### src/rtl/multi_timer_pkg.sv
// multi_timer_pkg: register offsets and CTRL bit positions shared by the
// multi-channel timer and its per-channel sub-module.
package multi_timer_pkg;

  // Register offsets within one channel's address window
  localparam logic [1:0] REG_LOAD_LO = 2'd0;
  localparam logic [1:0] REG_LOAD_HI = 2'd1;
  localparam logic [1:0] REG_CTRL    = 2'd2;
  localparam logic [1:0] REG_PRESC   = 2'd3;

  // CTRL bit indices
  localparam int CTRL_EN  = 0;
  localparam int CTRL_PER = 1;
  localparam int CTRL_PSC = 2;

endpackage

### src/rtl/multi_timer_ch.sv
// multi_timer_ch: one timer channel. Holds the reload register, CTRL, the
// down-counter and the sticky interrupt-pending flag.
module multi_timer_ch
  import multi_timer_pkg::*;
#(
  parameter int CW = 16,
  parameter int DW = 8
) (
  input  logic          clk,
  input  logic          reset,
  input  logic          i_we_lo,
  input  logic          i_we_hi,
  input  logic          i_we_ctrl,
  input  logic [DW-1:0] i_wdata,
  input  logic          i_strobe,
  input  logic          i_ack,
  output logic [CW-1:0] o_count,
  output logic [2:0]    o_ctrl,
  output logic          o_irq
);

  logic [CW-1:0] r_reload;
  logic [CW-1:0] r_count;
  logic [2:0]    r_ctrl;
  logic          r_irq;
  logic          w_tick;
  logic          w_start;
  logic          w_expire;

  // A PSC channel advances only on the shared prescaler strobe
  assign w_tick   = r_ctrl[CTRL_PSC] ? i_strobe : 1'b1;
  // Only an EN 0->1 transition reloads; rewriting EN=1 keeps counting
  assign w_start  = i_we_ctrl & i_wdata[CTRL_EN] & ~r_ctrl[CTRL_EN];
  assign w_expire = ~w_start & r_ctrl[CTRL_EN] & w_tick & (r_count == '0);

  // Reload register: new values are picked up at the next reload only
  always_ff @(posedge clk or posedge reset) begin
    if (reset) begin
      r_reload <= '0;
    end else begin
      if (i_we_lo) r_reload[DW-1:0]  <= i_wdata;
      if (i_we_hi) r_reload[CW-1:DW] <= i_wdata[CW-DW-1:0];
    end
  end

  // CTRL register; a one-shot expiry drops EN unless software writes CTRL
  always_ff @(posedge clk or posedge reset) begin
    if (reset) begin
      r_ctrl <= '0;
    end else if (i_we_ctrl) begin
      r_ctrl <= i_wdata[2:0];
    end else if (w_expire && !r_ctrl[CTRL_PER]) begin
      r_ctrl[CTRL_EN] <= 1'b0;
    end
  end

  // Down-counter: load on enable, decrement per tick, reload or hold at 0
  always_ff @(posedge clk or posedge reset) begin
    if (reset) begin
      r_count <= '0;
    end else if (w_start) begin
      r_count <= r_reload;
    end else if (r_ctrl[CTRL_EN] && w_tick) begin
      if (r_count != '0)          r_count <= r_count - CW'(1);
      else if (r_ctrl[CTRL_PER])  r_count <= r_reload;
    end
  end

  // Sticky pending flag; expiry beats a simultaneous acknowledge
  always_ff @(posedge clk or posedge reset) begin
    if (reset)         r_irq <= 1'b0;
    else if (w_expire) r_irq <= 1'b1;
    else if (i_ack)    r_irq <= 1'b0;
  end

  assign o_count = r_count;
  assign o_ctrl  = r_ctrl;
  assign o_irq   = r_irq;

endmodule

### src/rtl/multi_timer.sv
// multi_timer: NCH-channel programmable down-counter timer with per-channel
// sticky interrupts. Address = {channel, reg}. Optional shared prescaler is
// built when MULTI_TIMER_PRESCALER_EN is defined.
module multi_timer
  import multi_timer_pkg::*;
#(
  parameter int NCH = 4,
  parameter int CW  = 16,
  parameter int DW  = 8,
  parameter int AW  = $clog2(NCH) + 2
) (
  input  logic           clk,
  input  logic           reset,
  input  logic           we,
  input  logic [AW-1:0]  addr,
  input  logic [DW-1:0]  wdata,
  output logic [DW-1:0]  rdata,
  input  logic [NCH-1:0] ack,
  output logic [NCH-1:0] irq
);

  logic [AW-1:0] w_ch;
  logic [1:0]    w_reg;
  logic          w_strobe;
  logic [DW-1:0] w_presc_rd;
  logic [CW-1:0] w_count [NCH];
  logic [2:0]    w_ctrl  [NCH];

  assign w_ch  = addr >> 2;
  assign w_reg = addr[1:0];

`ifdef MULTI_TIMER_PRESCALER_EN
  logic [DW-1:0] r_presc;
  logic [DW-1:0] r_psc_cnt;

  assign w_strobe   = (r_psc_cnt == r_presc);
  assign w_presc_rd = r_presc;

  // Shared prescaler: one strobe every PRESC+1 clocks, restarted by a write
  always_ff @(posedge clk or posedge reset) begin
    if (reset) begin
      r_presc   <= '0;
      r_psc_cnt <= '0;
    end else if (we && w_reg == REG_PRESC) begin
      r_presc   <= wdata;
      r_psc_cnt <= '0;
    end else if (w_strobe) begin
      r_psc_cnt <= '0;
    end else begin
      r_psc_cnt <= r_psc_cnt + DW'(1);
    end
  end
`else
  assign w_strobe   = 1'b1;
  assign w_presc_rd = '0;
`endif

  for (genvar g = 0; g < NCH; g++) begin : g_ch
    logic w_sel;
    assign w_sel = we && (w_ch == AW'(g));

    multi_timer_ch #(.CW(CW), .DW(DW)) u_ch (
      .clk       (clk),
      .reset     (reset),
      .i_we_lo   (w_sel && w_reg == REG_LOAD_LO),
      .i_we_hi   (w_sel && w_reg == REG_LOAD_HI),
      .i_we_ctrl (w_sel && w_reg == REG_CTRL),
      .i_wdata   (wdata),
      .i_strobe  (w_strobe),
      .i_ack     (ack[g]),
      .o_count   (w_count[g]),
      .o_ctrl    (w_ctrl[g]),
      .o_irq     (irq[g])
    );
  end

  // Readback mux; PRESC is shared so its channel field is ignored
  always_comb begin
    logic [2*DW-1:0] v_ext;
    rdata = '0;
    v_ext = '0;
    for (int i = 0; i < NCH; i++) begin
      if (w_ch == AW'(i)) begin
        v_ext[CW-1:0] = w_count[i];
        case (w_reg)
          REG_LOAD_LO: rdata = v_ext[DW-1:0];
          REG_LOAD_HI: rdata = v_ext[2*DW-1:DW];
          REG_CTRL:    rdata = DW'({irq[i], w_ctrl[i]});
          default:     rdata = '0;
        endcase
      end
    end
    if (w_reg == REG_PRESC) rdata = w_presc_rd;
  end

endmodule

### config.mk
export PLATFORM = asap7
export DESIGN_NAME = multi_timer
export DESIGN_NICKNAME = d
export VERILOG_FILES = /design/src/rtl/multi_timer_pkg.sv /design/src/rtl/multi_timer_ch.sv /design/src/rtl/multi_timer.sv
export SDC_FILE = /design/constraint.sdc
export NUM_CORES = 1
export LEC_CHECK = 0
export BUFFER_PORTS_ARGS = -buffer_cell BUFx2_ASAP7_75t_R
export CAP_MARGIN = 20
export CORE_MARGIN = 3
export CORE_UTILIZATION = 63
export CORNER = WC
export DETAILED_ROUTE_END_ITERATION = 8
export PLACE_DENSITY = 0.83
export SLEW_MARGIN = 20
export SYNTH_ARGS = -nofsm -noshare
export SYNTH_HDL_FRONTEND = slang
export SYNTH_HIERARCHICAL = 1
export SYNTH_MINIMUM_KEEP_SIZE = 0
export SYNTH_SLANG_ARGS = --single-unit
### constraint.sdc
# times in ps, capacitances in fF
create_clock -name clk -period 520 [get_ports clk]
set_input_delay 26 -clock clk [delete_from_list [all_inputs] [get_ports clk]]
set_output_delay 26 -clock clk [all_outputs]
set_load 2 [all_outputs]
Yosys cells after proc, flatten, opt, wreduce, memory -nomap -nowiden
Cells that the tools add are included.

word-level totals
  register bits after elaboration = 144
  latch bits = 0
  RAM bits = 0
  memory bits (read-only) = 0
  bits of input ports = 19
  output and inout bits = 12
  word-level logic and storage cells = 153
  memories = 0

cells by class
  add/sub/neg operators = 4
  multipliers = 0
  div/mod/pow operators = 0
  magnitude comparators = 0
  equal/unequal tests = 6
  shift operators = 0
  muxes and demuxes = 41
  bitwise gates (word level) = 24
  reduce and logical (&&, ||, !) cells = 54

operator list
  cell                     count
  $mux W16                 16
  $pmux W8 S3              4
  $logic_not A16 Y1        4
  $reduce_bool A16 Y1      4
  $sub A16 B1 Y16 const B  4
  $mux W8                  5
  $reduce_bool A2 Y1       12
  $logic_and A1 B1 Y1      20
  $and A1 B1 Y1            16
  $mux W1                  16
  $reduce_bool A3 Y1       4
  $eq A2 B2 Y1 const B     4
  $not A1 Y1               8
  $reduce_and A2 Y1        4
  $eq A2 B1 Y1 const B     2
  $logic_not A1 Y1         4
  $logic_not A4 Y1         1
  $logic_not A2 Y1         1

Depth between registers and ports, before layout
Gate-level depths: netlist (run 1).

  depth in word-level cells = 11
  mapped depth = 11
  depth with buffers taken out = 8

By module
The synthesis (run 1) kept the hierarchy.

by module, submodules not included
  module          times used  cells an instance  area an instance (um^2)  seq. area each (um^2)
  multi_timer_ch  4           227                30.633                   13.647
  multi_timer     1           133                13.676                   0.000

Worst setup path after synthesis (run 1)
No wires, ideal clock.

  path kind = input to register
  start = input port addr[3]
  end = register g_ch[2].u_ch.r_count[2]
  library setup time = 33.0 ps
  data arrival time = 450.5 ps
  data required time = 487.0 ps
  path slack = 36.6 ps
  stages on the path = 11
  buffers on the path = 5
  cells stage by stage = BUFx3 -> BUFx2 -> AND2x2 -> AND3x1 -> BUFx2 -> NAND3x1 -> AND2x2 -> AOI21x1 -> BUFx6f -> AO32x1 -> BUFx3

between the ends
  longest elaborated chain between the ends = 7
  elaborated cells between the ends (all ways) = 9
  those cells by class = eq/ne (1); mux (1); bitwise (2); reduce/logical (5)

RTL lines
  item                                                                       line                  RTL
  start, declared                                                            multi_timer.sv:15     input logic [AW-1:0] addr,
  $eq A2 B2 Y1 (*)                                                           multi_timer.sv:60     assign w_sel = we && (w_ch == AW'(g));
  $logic_and A1 B1 Y1 (*)                                                    multi_timer.sv:60
  $logic_and A1 B1 Y1 (*)                                                    multi_timer.sv:67     .i_we_ctrl (w_sel && w_reg == REG_CTRL),
  $and A1 B1 Y1 (*) (2 in a row)                                             multi_timer_ch.sv:33  assign w_start = i_we_ctrl & i_wdata[CTRL_EN] & ~r_ctrl[CTRL_EN];
  $reduce_bool A3 Y1 (no line) / $reduce_bool A2 Y1 (equally long branches)  --
  $reduce_and A2 Y1 (no line)                                                --
  end signal, assigned                                                       multi_timer_ch.sv:62  r_count <= r_reload;
  end signal, assigned                                                       multi_timer_ch.sv:64  if (r_count != '0) r_count <= r_count - CW'(1);
  end signal, assigned                                                       multi_timer_ch.sv:65  else if (r_ctrl[CTRL_PER]) r_count <= r_reload;
  end, declared                                                              multi_timer_ch.sv:23  logic [CW-1:0] r_count;

Every way passes the cells marked *; elsewhere a longest branch is shown, timed or not.
A chain may end at the register's enable or synchronous reset.

Final worst setup path (run 1)
  start = register g_ch[2].u_ch.r_count[1]
  end = register g_ch[2].u_ch.r_count[3]

between the ends
  longest elaborated chain between the ends = 4
  elaborated cells between the ends (all ways) = 7
  those cells by class = add/sub (1); mux (3); reduce/logical (3)

RTL lines
  item                                                           line                  RTL
  $sub A16 B1 Y16 / $reduce_bool A16 Y1 (equally long branches)  multi_timer_ch.sv:64
  $mux W16                                                       multi_timer_ch.sv:64
  $mux W16                                                       multi_timer_ch.sv:63  end else if (r_ctrl[CTRL_EN] && w_tick) begin
  $mux W16                                                       multi_timer_ch.sv:61  end else if (w_start) begin

Parallel ways exist; a longest one is shown, timed or not. The select of a mux whose other input is x is not followed.

==> results.toml, run 1 <==
[synthesis]
synth_fa_ha_area_frac = 0
synth_commonest_cells = "INVx1 (194), DFFASRHQNx1 (144), NAND2x1 (95)"
synthCells = 1041
ys_types = 38
yosys_warnings = 36
synth_compound_area_frac = 0.266
syn_area_per_cell_um2 = 0.131
synth.most_common_cell = "INVx1"
synth_seq_cells = 144
async_reset_ff_frac = 1.00
yosys.area_share.simple = 0.198
synth_top_cell_by_area = "DFFASRHQNx1"
yosys.area_share.xor_xnor = 0
netlist_top_cells_area = "DFFASRHQNx1 (40%), OA21x2 (6.8%), INVx1 (6.2%), NAND2x1 (6.1%), AO21x1 (5.8%)"
synth_ff_type = "DFFASRHQNx1"
synth_comb_area_leader = "compound AO/OA/AOI/OAI gates"
synth_area_um2 = 136
synth_top_area_share = 0.401
synth_seq_area_share = 0.401

[floorplanning]
die_width_um = 20.7
ios = 31
die_h_um = 20.7
core_um2 = 209
start_util = 0.650
num_rows = 53
die-area_um2 = 429

[sta]
period_share = 0.978
period_needed_ps = 508
setup_violations = 0
drv_slew = 0
finClkSkew_ps = 8.15
tightest_slew_ps = 231
hold_viol = 0
relSlewSlack = 0.277
fmax_ghz = 1.97
rsz0062_at_grt = "true"
fin_ws_ps = 11.6

[routing]
vias_per_cell = 7.62
wl_m4_um = 517
wirelength_mm = 3.10
vias = 10400
drtIter0Drc = 391
routedWlPerCell_um = 2.26
route.m3.wl_mm = 1.51
firstDrtPassIters = 4
ant_nets = 0
m2Wirelength_um = 992
drc_errors = 0

[pwr]
netSwitchingFraction = 0.343
p_clk_frac = 0.247
ir_drop_v = 0.00283
p_leak_nw = 1500
power_frac_comb = 0.359
powerDensity_nw_per_um2 = 6660
p_sw_uw = 349
p_seq_frac = 0.394
intPower_uw = 668

[worst_setup_path]
startpoint_type = "flop"
timing.rr.start = "g_ch[2].u_ch/o_count[1]"
critical_path_arrival_ps = 624
required_ps = 636
critPathCaptureType = "flop"
crit_type = "flop to flop"
cp_max_fo = 11
crit_start = "g_ch[2].u_ch/o_count[1]"

[clocking]
numCtsBuffers = 17
clock-sinks = 144
root_buffer = "BUFx4"
clkTransAtPathRegs_ps = 23
clock_path_buffers = 2
cts_tree = "done"
htreeDepth = 4
insertion_delay_ps = 126

[finish]
antenna_cells = 0
fin_cells = 1371
fillCellCount = 1109
multi_input_area_um2 = 63.3
area_growth_pct = 12.2
seq_area_um2 = 54.6
nets = 1272
drive_above_1_share = 0.304

[worst_hold_path]
min_path_type = "primary input to flop"
min-delay-start = "ack[1]"

[global_route]
grt_pass1_wl_mm = 4.72
grt_pass1_vias = 9118
grt_overflow = 0
grt_max_degree = 37
grtUsageTotal = 0.0847

[placed_design]
hpwl_mm = 2.22
post-place-ws_ps = 19.9
gp_congestion = 0.607
numPlacedInstances = 1289
io_buffers = 30

[run_status]
run_status = "completed"

[job]
cap_violations = 0
flip-flops by register name, indices dropped and copies added, names as in the netlist:
name	flops
g_ch.u_ch/r_reload	64
g_ch.u_ch/o_irq	4
g_ch.u_ch/o_count	64
g_ch.u_ch/o_ctrl	12
power by group through the flow:
| stage | clock network [mW] | logic, mW | registers (mW) |
|---|---|---|---|
| after floorplan | 0 | 0.308 | 0.403 |
| after global placement | 0 | 0.339 | 0.404 |
| after detailed placement | 0 | 0.344 | 0.406 |
| after CTS | 0.252 | 0.350 | 0.401 |
| after global routing | 0.260 | 0.381 | 0.405 |
| final | 0.251 | 0.366 | 0.401 |
metrics by stage:
step	hold slack [ps]	total power [mW]	area, um^2	setup TNS [ps]	util
after floorplan	35.9	0.710	142	0	-
after global placement	64.1	0.744	143	0	0.682
after detailed placement	64.9	0.750	143	0	0.682
after CTS	0.995	1.00	150	0	0.718
after global routing	0.810	1.05	153	-6.75	0.730
final	4.28	1.02	153	0	0.730
worst paths after layout:
kind	cells past startpoint	endpoint	slack (ps)
max in group asynchronous	7	g_ch[0].u_ch/o_ctrl[1]	368
worst min register to register	1	g_ch[0].u_ch/o_count[7]	90
min in group asynchronous	5	g_ch[1].u_ch/r_reload[1]	9
worst min-delay path	6	g_ch[1].u_ch/o_irq	4
worst max-delay path	7	g_ch[2].u_ch/o_count[3]	12
worst max register to register	7	g_ch[2].u_ch/o_count[3]	12
kinds of logic after synthesis:
kind of cell           count (synthesis)
buffers and inverters                289
AND/OR/NAND/NOR                      273
flip-flops                           144
AO/OA/AOI/OAI                        330
other                                  5
area by class of cell:
type                    count  area share
flip-flops and latches    144       0.357
tie cells                 148      0.0424
well taps                 106      0.0202
repair buffers            143      0.0752
multi-input cells         603       0.414
clock inverters             6     0.00353
clock buffers              25      0.0304
inverters                 196      0.0570
placed cells by master, fill, tap and decap left out, drive strengths merged:
master / n
INV: 202
BUF: 168
TIEHI: 148
DFFASRHQN: 144
AO21: 103
NAND2: 95
OA21: 91
AND3: 36
AND2: 30
AND4: 30
OR3: 29
AO32: 25
AO221: 24
NOR2: 22
AO22: 20
OA211: 17
AOI21: 16
OAI21: 16
NAND3: 12
OR2: 11
OAI22: 8
AND5: 4
OA22: 4
AOI211: 4
NOR3: 4
AO222: 2
worst max-delay path, cell delays in order (launching register included):
cell	delay, ps
DFFASRHQNx1	106
AND5x2	87
AND4x2	71
BUFx3	44
AOI21x1	24
BUFx2	53
OA211x2	70
AO21x2	40
routing by layer:
layer / global-route usage / vias up / share of wire
M7: 0 / - / 0.00032
M2: 0.192 / 5642 / 0.32
M3: 0.170 / 971 / 0.49
M5: 0.0185 / 4 / 0.023
M6: 0 / 2 / 0
M1: - / 3755 / -
M4: 0.0312 / 74 / 0.17
what timing repair did:
| item | 4_1_cts | 5_1_grt |
|---|---|---|
| setup buffers | 4 | 8 |
| gates resized for setup | 3 | 5 |
| hold endpoints to repair | 215 | 45 |
| endpoints found under the setup margin | 3 | 4 |
| pin swaps | 0 | 2 |
| cloned | 0 | 0 |
| hold buffers | 28 | 4 |
Note: power is estimated with default switching activity, not from simulation.
==> run 2: changes to the inputs <==
--- a/config.mk
+++ b/config.mk
@@ -11,6 +11,7 @@
 export CORE_UTILIZATION = 63
 export CORNER = WC
 export DETAILED_ROUTE_END_ITERATION = 8
+export HOLD_SLACK_MARGIN = 15.0
 export PLACE_DENSITY = 0.83
 export SLEW_MARGIN = 20
 export SYNTH_ARGS = -nofsm -noshare
==> results.toml, run 2 (synthesis results as in run 1) <==
[worst_hold_path]
min-delay-start = "wdata[0]"
min_path_type = "primary input to flop"

[floorplanning]
die_width_um = 20.7
core_um2 = 209
die-area_um2 = 429
die_h_um = 20.7
ios = 31
start_util = 0.650
num_rows = 53

[clocking]
insertion_delay_ps = 127
clock-sinks = 144
cts_tree = "done"
htreeDepth = 4
numCtsBuffers = 17
clkTransAtPathRegs_ps = 23
root_buffer = "BUFx4"
clock_path_buffers = 2

[finish]
fillCellCount = 1100
final_common_cell = "INVx1"
multi_input_area_um2 = 63.3
fin_area_um2 = 153
drive_above_1_share = 0.307
seq_area_um2 = 54.6
nets = 1277
utilization = 0.731
layout_common_cells = "INVx1 (189), TIEHIx1 (148), DFFASRHQNx1 (144), BUFx2 (133), NAND2x1 (95)"
area_growth_pct = 12.4
antenna_cells = 0

[sta]
fin_ws_ps = 10.7
tightest_slew_ps = 231
rsz0062_at_grt = "true"
finalSetupTns_ps = 0
finClkSkew_ps = 8.27
relSlewSlack = 0.277
setup_violations = 0
drv_slew = 0
fmax_ghz = 1.96
period_needed_ps = 509
hold_viol = 0
period_share = 0.979

[placed_design]
hpwl_mm = 2.22
io_buffers = 30
post-place-ws_ps = 19.9
placed_area_um2 = 143
gp_congestion = 0.607

[routing]
routedWlPerCell_um = 2.26
vias_per_cell = 7.61
vias = 10500
drtIter0Drc = 393
firstDrtPassIters = 4
ant_nets = 0
drc_errors = 0
wirelength_mm = 3.11

[pwr]
powerDensity_nw_per_um2 = 6650
ir_drop_v = 0.00283
intPower_uw = 668
netSwitchingFraction = 0.343
p_clk_frac = 0.246
p_sw_uw = 349
p_seq_frac = 0.394
p_leak_nw = 1510
power_frac_comb = 0.360

[worst_setup_path]
critPathCaptureType = "flop"
timing.rr.start = "g_ch[2].u_ch/o_count[1]"
crit_start = "g_ch[2].u_ch/o_count[1]"
cp_max_fo = 11
crit_type = "flop to flop"
critical_path_arrival_ps = 625
startpoint_type = "flop"
required_ps = 636

[job]
cap_violations = 0

[run_status]
run_status = "completed"

[global_route]
grt_max_degree = 37
grt_overflow = 0
grt_pass1_vias = 9161
grt_pass1_wl_mm = 4.73
grtUsageTotal = 0.0850
[run 2: changes by cell type in the layout (fill, tap and decap cells not counted)]
cell and change:
BUFx2 +5
[run 2: power by group through the flow]
stage / Sequential [mW] / Combinational, mW / Clock, mW
after global placement: 0.404 / 0.339 / 0
after floorplan: 0.403 / 0.308 / 0
after global routing: 0.405 / 0.381 / 0.260
after CTS: 0.401 / 0.351 / 0.252
after detailed placement: 0.406 / 0.344 / 0
final: 0.401 / 0.367 / 0.251
[run 2: metal layers]
layer  GRT usage  routed length (um)
M7             0                   0
M6             0                   0
M3         0.171                1540
M4        0.0345                 503
M2         0.189                1000
M5        0.0185                  63
[run 2: worst max-delay path, cell delays in order, from the launching register on]
cell and delay (ps):
DFFASRHQNx1 105, AND5x2 89, AND4x2 71, BUFx3 44, AOI21x1 24, BUFx2 53, OA211x2 69, AO21x2 40
[run 2: what timing repair did]
action | CTS | global route
pin swaps | 0 | 2
hold buffers | 35 | 2
setup buffers | 4 | 8
resized for setup | 3 | 5
cloned | 0 | 0
hold endpoints to repair | 221 | 26
endpoints found under the setup margin | 3 | 4
[run 2: through the flow]
| stage | hold slack [ps] | total power, mW | std cells |
|---|---|---|---|
| 6_report | 25.4 | 1.02 | 1376 |
| 5_1_grt | 22.1 | 1.05 | 1376 |
| 4_1_cts | 19.5 | 1.00 | 1358 |
| 3_5_place_dp | 64.9 | 0.750 | 1289 |
| 3_3_place_gp | 64.1 | 0.744 | 1289 |
| 2_1_floorplan | 35.9 | 0.710 | 1184 |
[run 2: area by class of cell]
cell class / count / share of cell area
multi-input cells: 603 / 0.413
flip-flops and latches: 144 / 0.356
repair buffers: 148 / 0.0774
inverters: 196 / 0.0568
tie cells: 148 / 0.0423
clock buffers: 25 / 0.0304
well taps: 106 / 0.0202
clock inverters: 6 / 0.00352
[run 2: worst paths after layout]
path / end / depth (start not counted) / slack, ps
worst max register to register: g_ch[2].u_ch/o_count[3] / 7 / 11
min in group asynchronous: g_ch[1].u_ch/r_reload[2] / 6 / 34
worst min register to register: g_ch[3].u_ch/o_count[11] / 1 / 90
max in group asynchronous: g_ch[0].u_ch/o_ctrl[1] / 8 / 344
worst max-delay path: g_ch[2].u_ch/o_count[3] / 7 / 11
worst min-delay path: g_ch[2].u_ch/r_reload[8] / 5 / 25
==> run 3: changes to the inputs <==
--- a/config.mk
+++ b/config.mk
@@ -5,14 +5,17 @@
 export SDC_FILE = /design/constraint.sdc
 export NUM_CORES = 1
 export LEC_CHECK = 0
+export ABC_AREA = 1
 export BUFFER_PORTS_ARGS = -buffer_cell BUFx2_ASAP7_75t_R
 export CAP_MARGIN = 20
+export CELL_PAD_IN_SITES_DETAIL_PLACEMENT = 1
+export CELL_PAD_IN_SITES_GLOBAL_PLACEMENT = 1
 export CORE_MARGIN = 3
-export CORE_UTILIZATION = 63
+export CORE_UTILIZATION = 55
 export CORNER = WC
 export DETAILED_ROUTE_END_ITERATION = 8
 export HOLD_SLACK_MARGIN = 15.0
-export PLACE_DENSITY = 0.83
+export PLACE_DENSITY_LB_ADDON = 0.1
 export SLEW_MARGIN = 20
 export SYNTH_ARGS = -nofsm -noshare
 export SYNTH_HDL_FRONTEND = slang
==> constraint.sdc (replaced) <==
# times in ps, capacitances in fF
create_clock -name clk -period 587 [get_ports clk]
set_input_delay 29.35 -clock clk [delete_from_list [all_inputs] [get_ports clk]]
set_output_delay 29.35 -clock clk [all_outputs]
set_load 2 [all_outputs]
==> results.toml, run 3 <==
[run_status]
run_status = "completed"

[worst_hold_path]
min_path_type = "primary input to flop"
min-delay-start = "wdata[7]"

[finish]
final_common_cell = "NOR2x1"
fin_cells = 1532
fin_area_um2 = 172
drive_above_1_share = 0.217
nets = 1416
utilization = 0.622
fillCellCount = 2140
antenna_cells = 0
layout_common_cells = "NOR2x1 (177), NAND2x1 (159), TIEHIx1 (148), DFFASRHQNx1 (144), INVx1 (139)"
area_growth_pct = 10.7

[routing]
firstDrtPassIters = 4
ant_nets = 0
wirelength_mm = 3.55
drtIter0Drc = 212
vias_per_cell = 6.98
routedWlPerCell_um = 2.32
vias = 10700
drc_errors = 0

[synthesis]
synthCells = 1178
synth_top_cell_by_area = "DFFASRHQNx1"
syn_area_per_cell_um2 = 0.132
async_reset_ff_frac = 1.00
yosys_warnings = 36
synth.most_common_cell = "NOR2x1"
netlist_top_cells_area = "DFFASRHQNx1 (35%), NOR2x1 (10%), NAND2x1 (9.0%), OAI21x1 (6.0%), AO21x1 (5.8%)"
synth_seq_area_share = 0.352
synth_top_area_share = 0.352
synth_seq_cells = 144
synth_area_um2 = 155
ys_types = 31
synth_commonest_cells = "NOR2x1 (177), NAND2x1 (159), DFFASRHQNx1 (144)"
synth_ff_type = "DFFASRHQNx1"

[pwr]
p_leak_nw = 1650
ir_drop_v = 0.00284
p_seq_frac = 0.325
powerDensity_nw_per_um2 = 6900
intPower_uw = 676
p_sw_uw = 506
netSwitchingFraction = 0.427
power_frac_comb = 0.493
p_clk_frac = 0.182
power_mw = 1.18

[sta]
tightest_slew_ps = 231
relSlewSlack = 0.279
rsz0062_at_grt = "false"
finalSetupTns_ps = 0
period_needed_ps = 513
drv_slew = 0
fin_ws_ps = 73.8
whs_ps = 20.2
finClkSkew_ps = 9.99
hold_viol = 0
setup_violations = 0
period_share = 0.874
fmax_ghz = 1.95

[floorplanning]
die-area_um2 = 519
die_width_um = 22.8
die_h_um = 22.8
start_util = 0.562
core_um2 = 276
ios = 31
num_rows = 61

[placed_design]
post-place-ws_ps = 32.2
io_buffers = 30
hpwl_mm = 2.60
gp_congestion = 0.574
numPlacedInstances = 1452
placed_area_um2 = 163

[clocking]
postCtsResizedCells = 0
numCtsBuffers = 17
insertion_delay_ps = 128
clock-sinks = 144
ctsHoldBuffers = 45
cts_setup_buffers = 0
cts_tree = "done"
root_buffer = "BUFx4"
clkTransAtPathRegs_ps = 24
clock_path_buffers = 2
htreeDepth = 4

[worst_setup_path]
critical_path_arrival_ps = 484
required_ps = 558
crit_start = "g_ch[0].u_ch/o_count[0]"
cp_max_fo = 4
timing.rr.start = "g_ch[1].u_ch/o_count[13]"
critPathCaptureType = "primary output"
startpoint_type = "flop"
crit_type = "flop to primary output"

[global_route]
grt_pass1_wl_mm = 5.53
grt_overflow = 0
grt_pass1_vias = 9967
grt_max_degree = 37
grtUsageTotal = 0.0843

[job]
cap_violations = 0
[run 3: cell count changes in the layout (fill, tap and decap cells not counted), sizes merged, moves of 19 or more]
| cell | change |
|---|---|
| BUF | -42 |
| AO32 | -25 |
| XOR2 | +28 |
| OA21 | -67 |
| INV | -19 |
| AOI21 | +54 |
| NOR3 | +19 |
| NAND2 | +103 |
| OAI21 | +64 |
| NOR2 | +169 |
| AND4 | -30 |
| AO221 | -24 |
| OR3 | -29 |
[run 3: path summary, 6_finish.rpt]
path,slack (ps),cells past startpoint,end
max,74,8,rdata[0]
min,20,4,g_ch[0].u_ch/r_reload[15]
max reg2reg,85,8,g_ch[1].u_ch/o_count[3]
min reg2reg,102,3,g_ch[1].u_ch/o_count[10]
max in group asynchronous,366,7,g_ch[3].u_ch/o_count[11]
min in group asynchronous,38,6,g_ch[0].u_ch/r_reload[6]
[run 3: metal layers]
metal | GRT usage | vias up | routed length (um)
M7 | 0 | - | 0
M6 | 0 | 0 | 0
M5 | 0.0137 | 0 | 55
M4 | 0.0219 | 31 | 355
M3 | 0.170 | 536 | 1760
M2 | 0.203 | 6130 | 1380
M1 | - | 3994 | -
[run 3: logic make-up (layout without fill, tap and decap cells)]
kind of cell           after synthesis  count (layout)  synth area share
AND/OR/NAND/NOR                    474             474             0.309
flip-flops                         144             144             0.352
XOR/XNOR                            28              28            0.0290
buffers and inverters              225             314            0.0974
other                                5             148           0.00141
AO/OA/AOI/OAI                      302             302             0.211
[run 3: area by class of cell]
| cell class | count | area, um^2 | share of cell area |
|---|---|---|---|
| clock inverters | 8 | 0.642 | 0.00374 |
| multi-input cells | 804 | 85.1 | 0.496 |
| well taps | 122 | 3.56 | 0.0207 |
| tie cells | 148 | 6.47 | 0.0377 |
| clock buffers | 24 | 4.39 | 0.0256 |
| repair buffers | 107 | 8.56 | 0.0499 |
| flip-flops and latches | 144 | 54.6 | 0.318 |
| inverters | 175 | 8.30 | 0.0483 |
[run 3: worst max-delay path, stage by stage (launching register included)]
cell         delay, ps
DFFASRHQNx1        115
INVx1               50
INVx1               36
NOR3x1              24
NOR2x1              23
AOI21x1             22
NOR2x1              22
NAND2x1             27
BUFx2               38
[run 3: power by group through the flow]
stage               registers, mW  clock network [mW]  logic, mW
finish                      0.384               0.216      0.584
global route                0.391               0.225      0.616
detailed placement          0.388                   0      0.576
CTS                         0.385               0.217      0.585
global placement            0.387                   0      0.567
floorplan                   0.378                   0      0.525
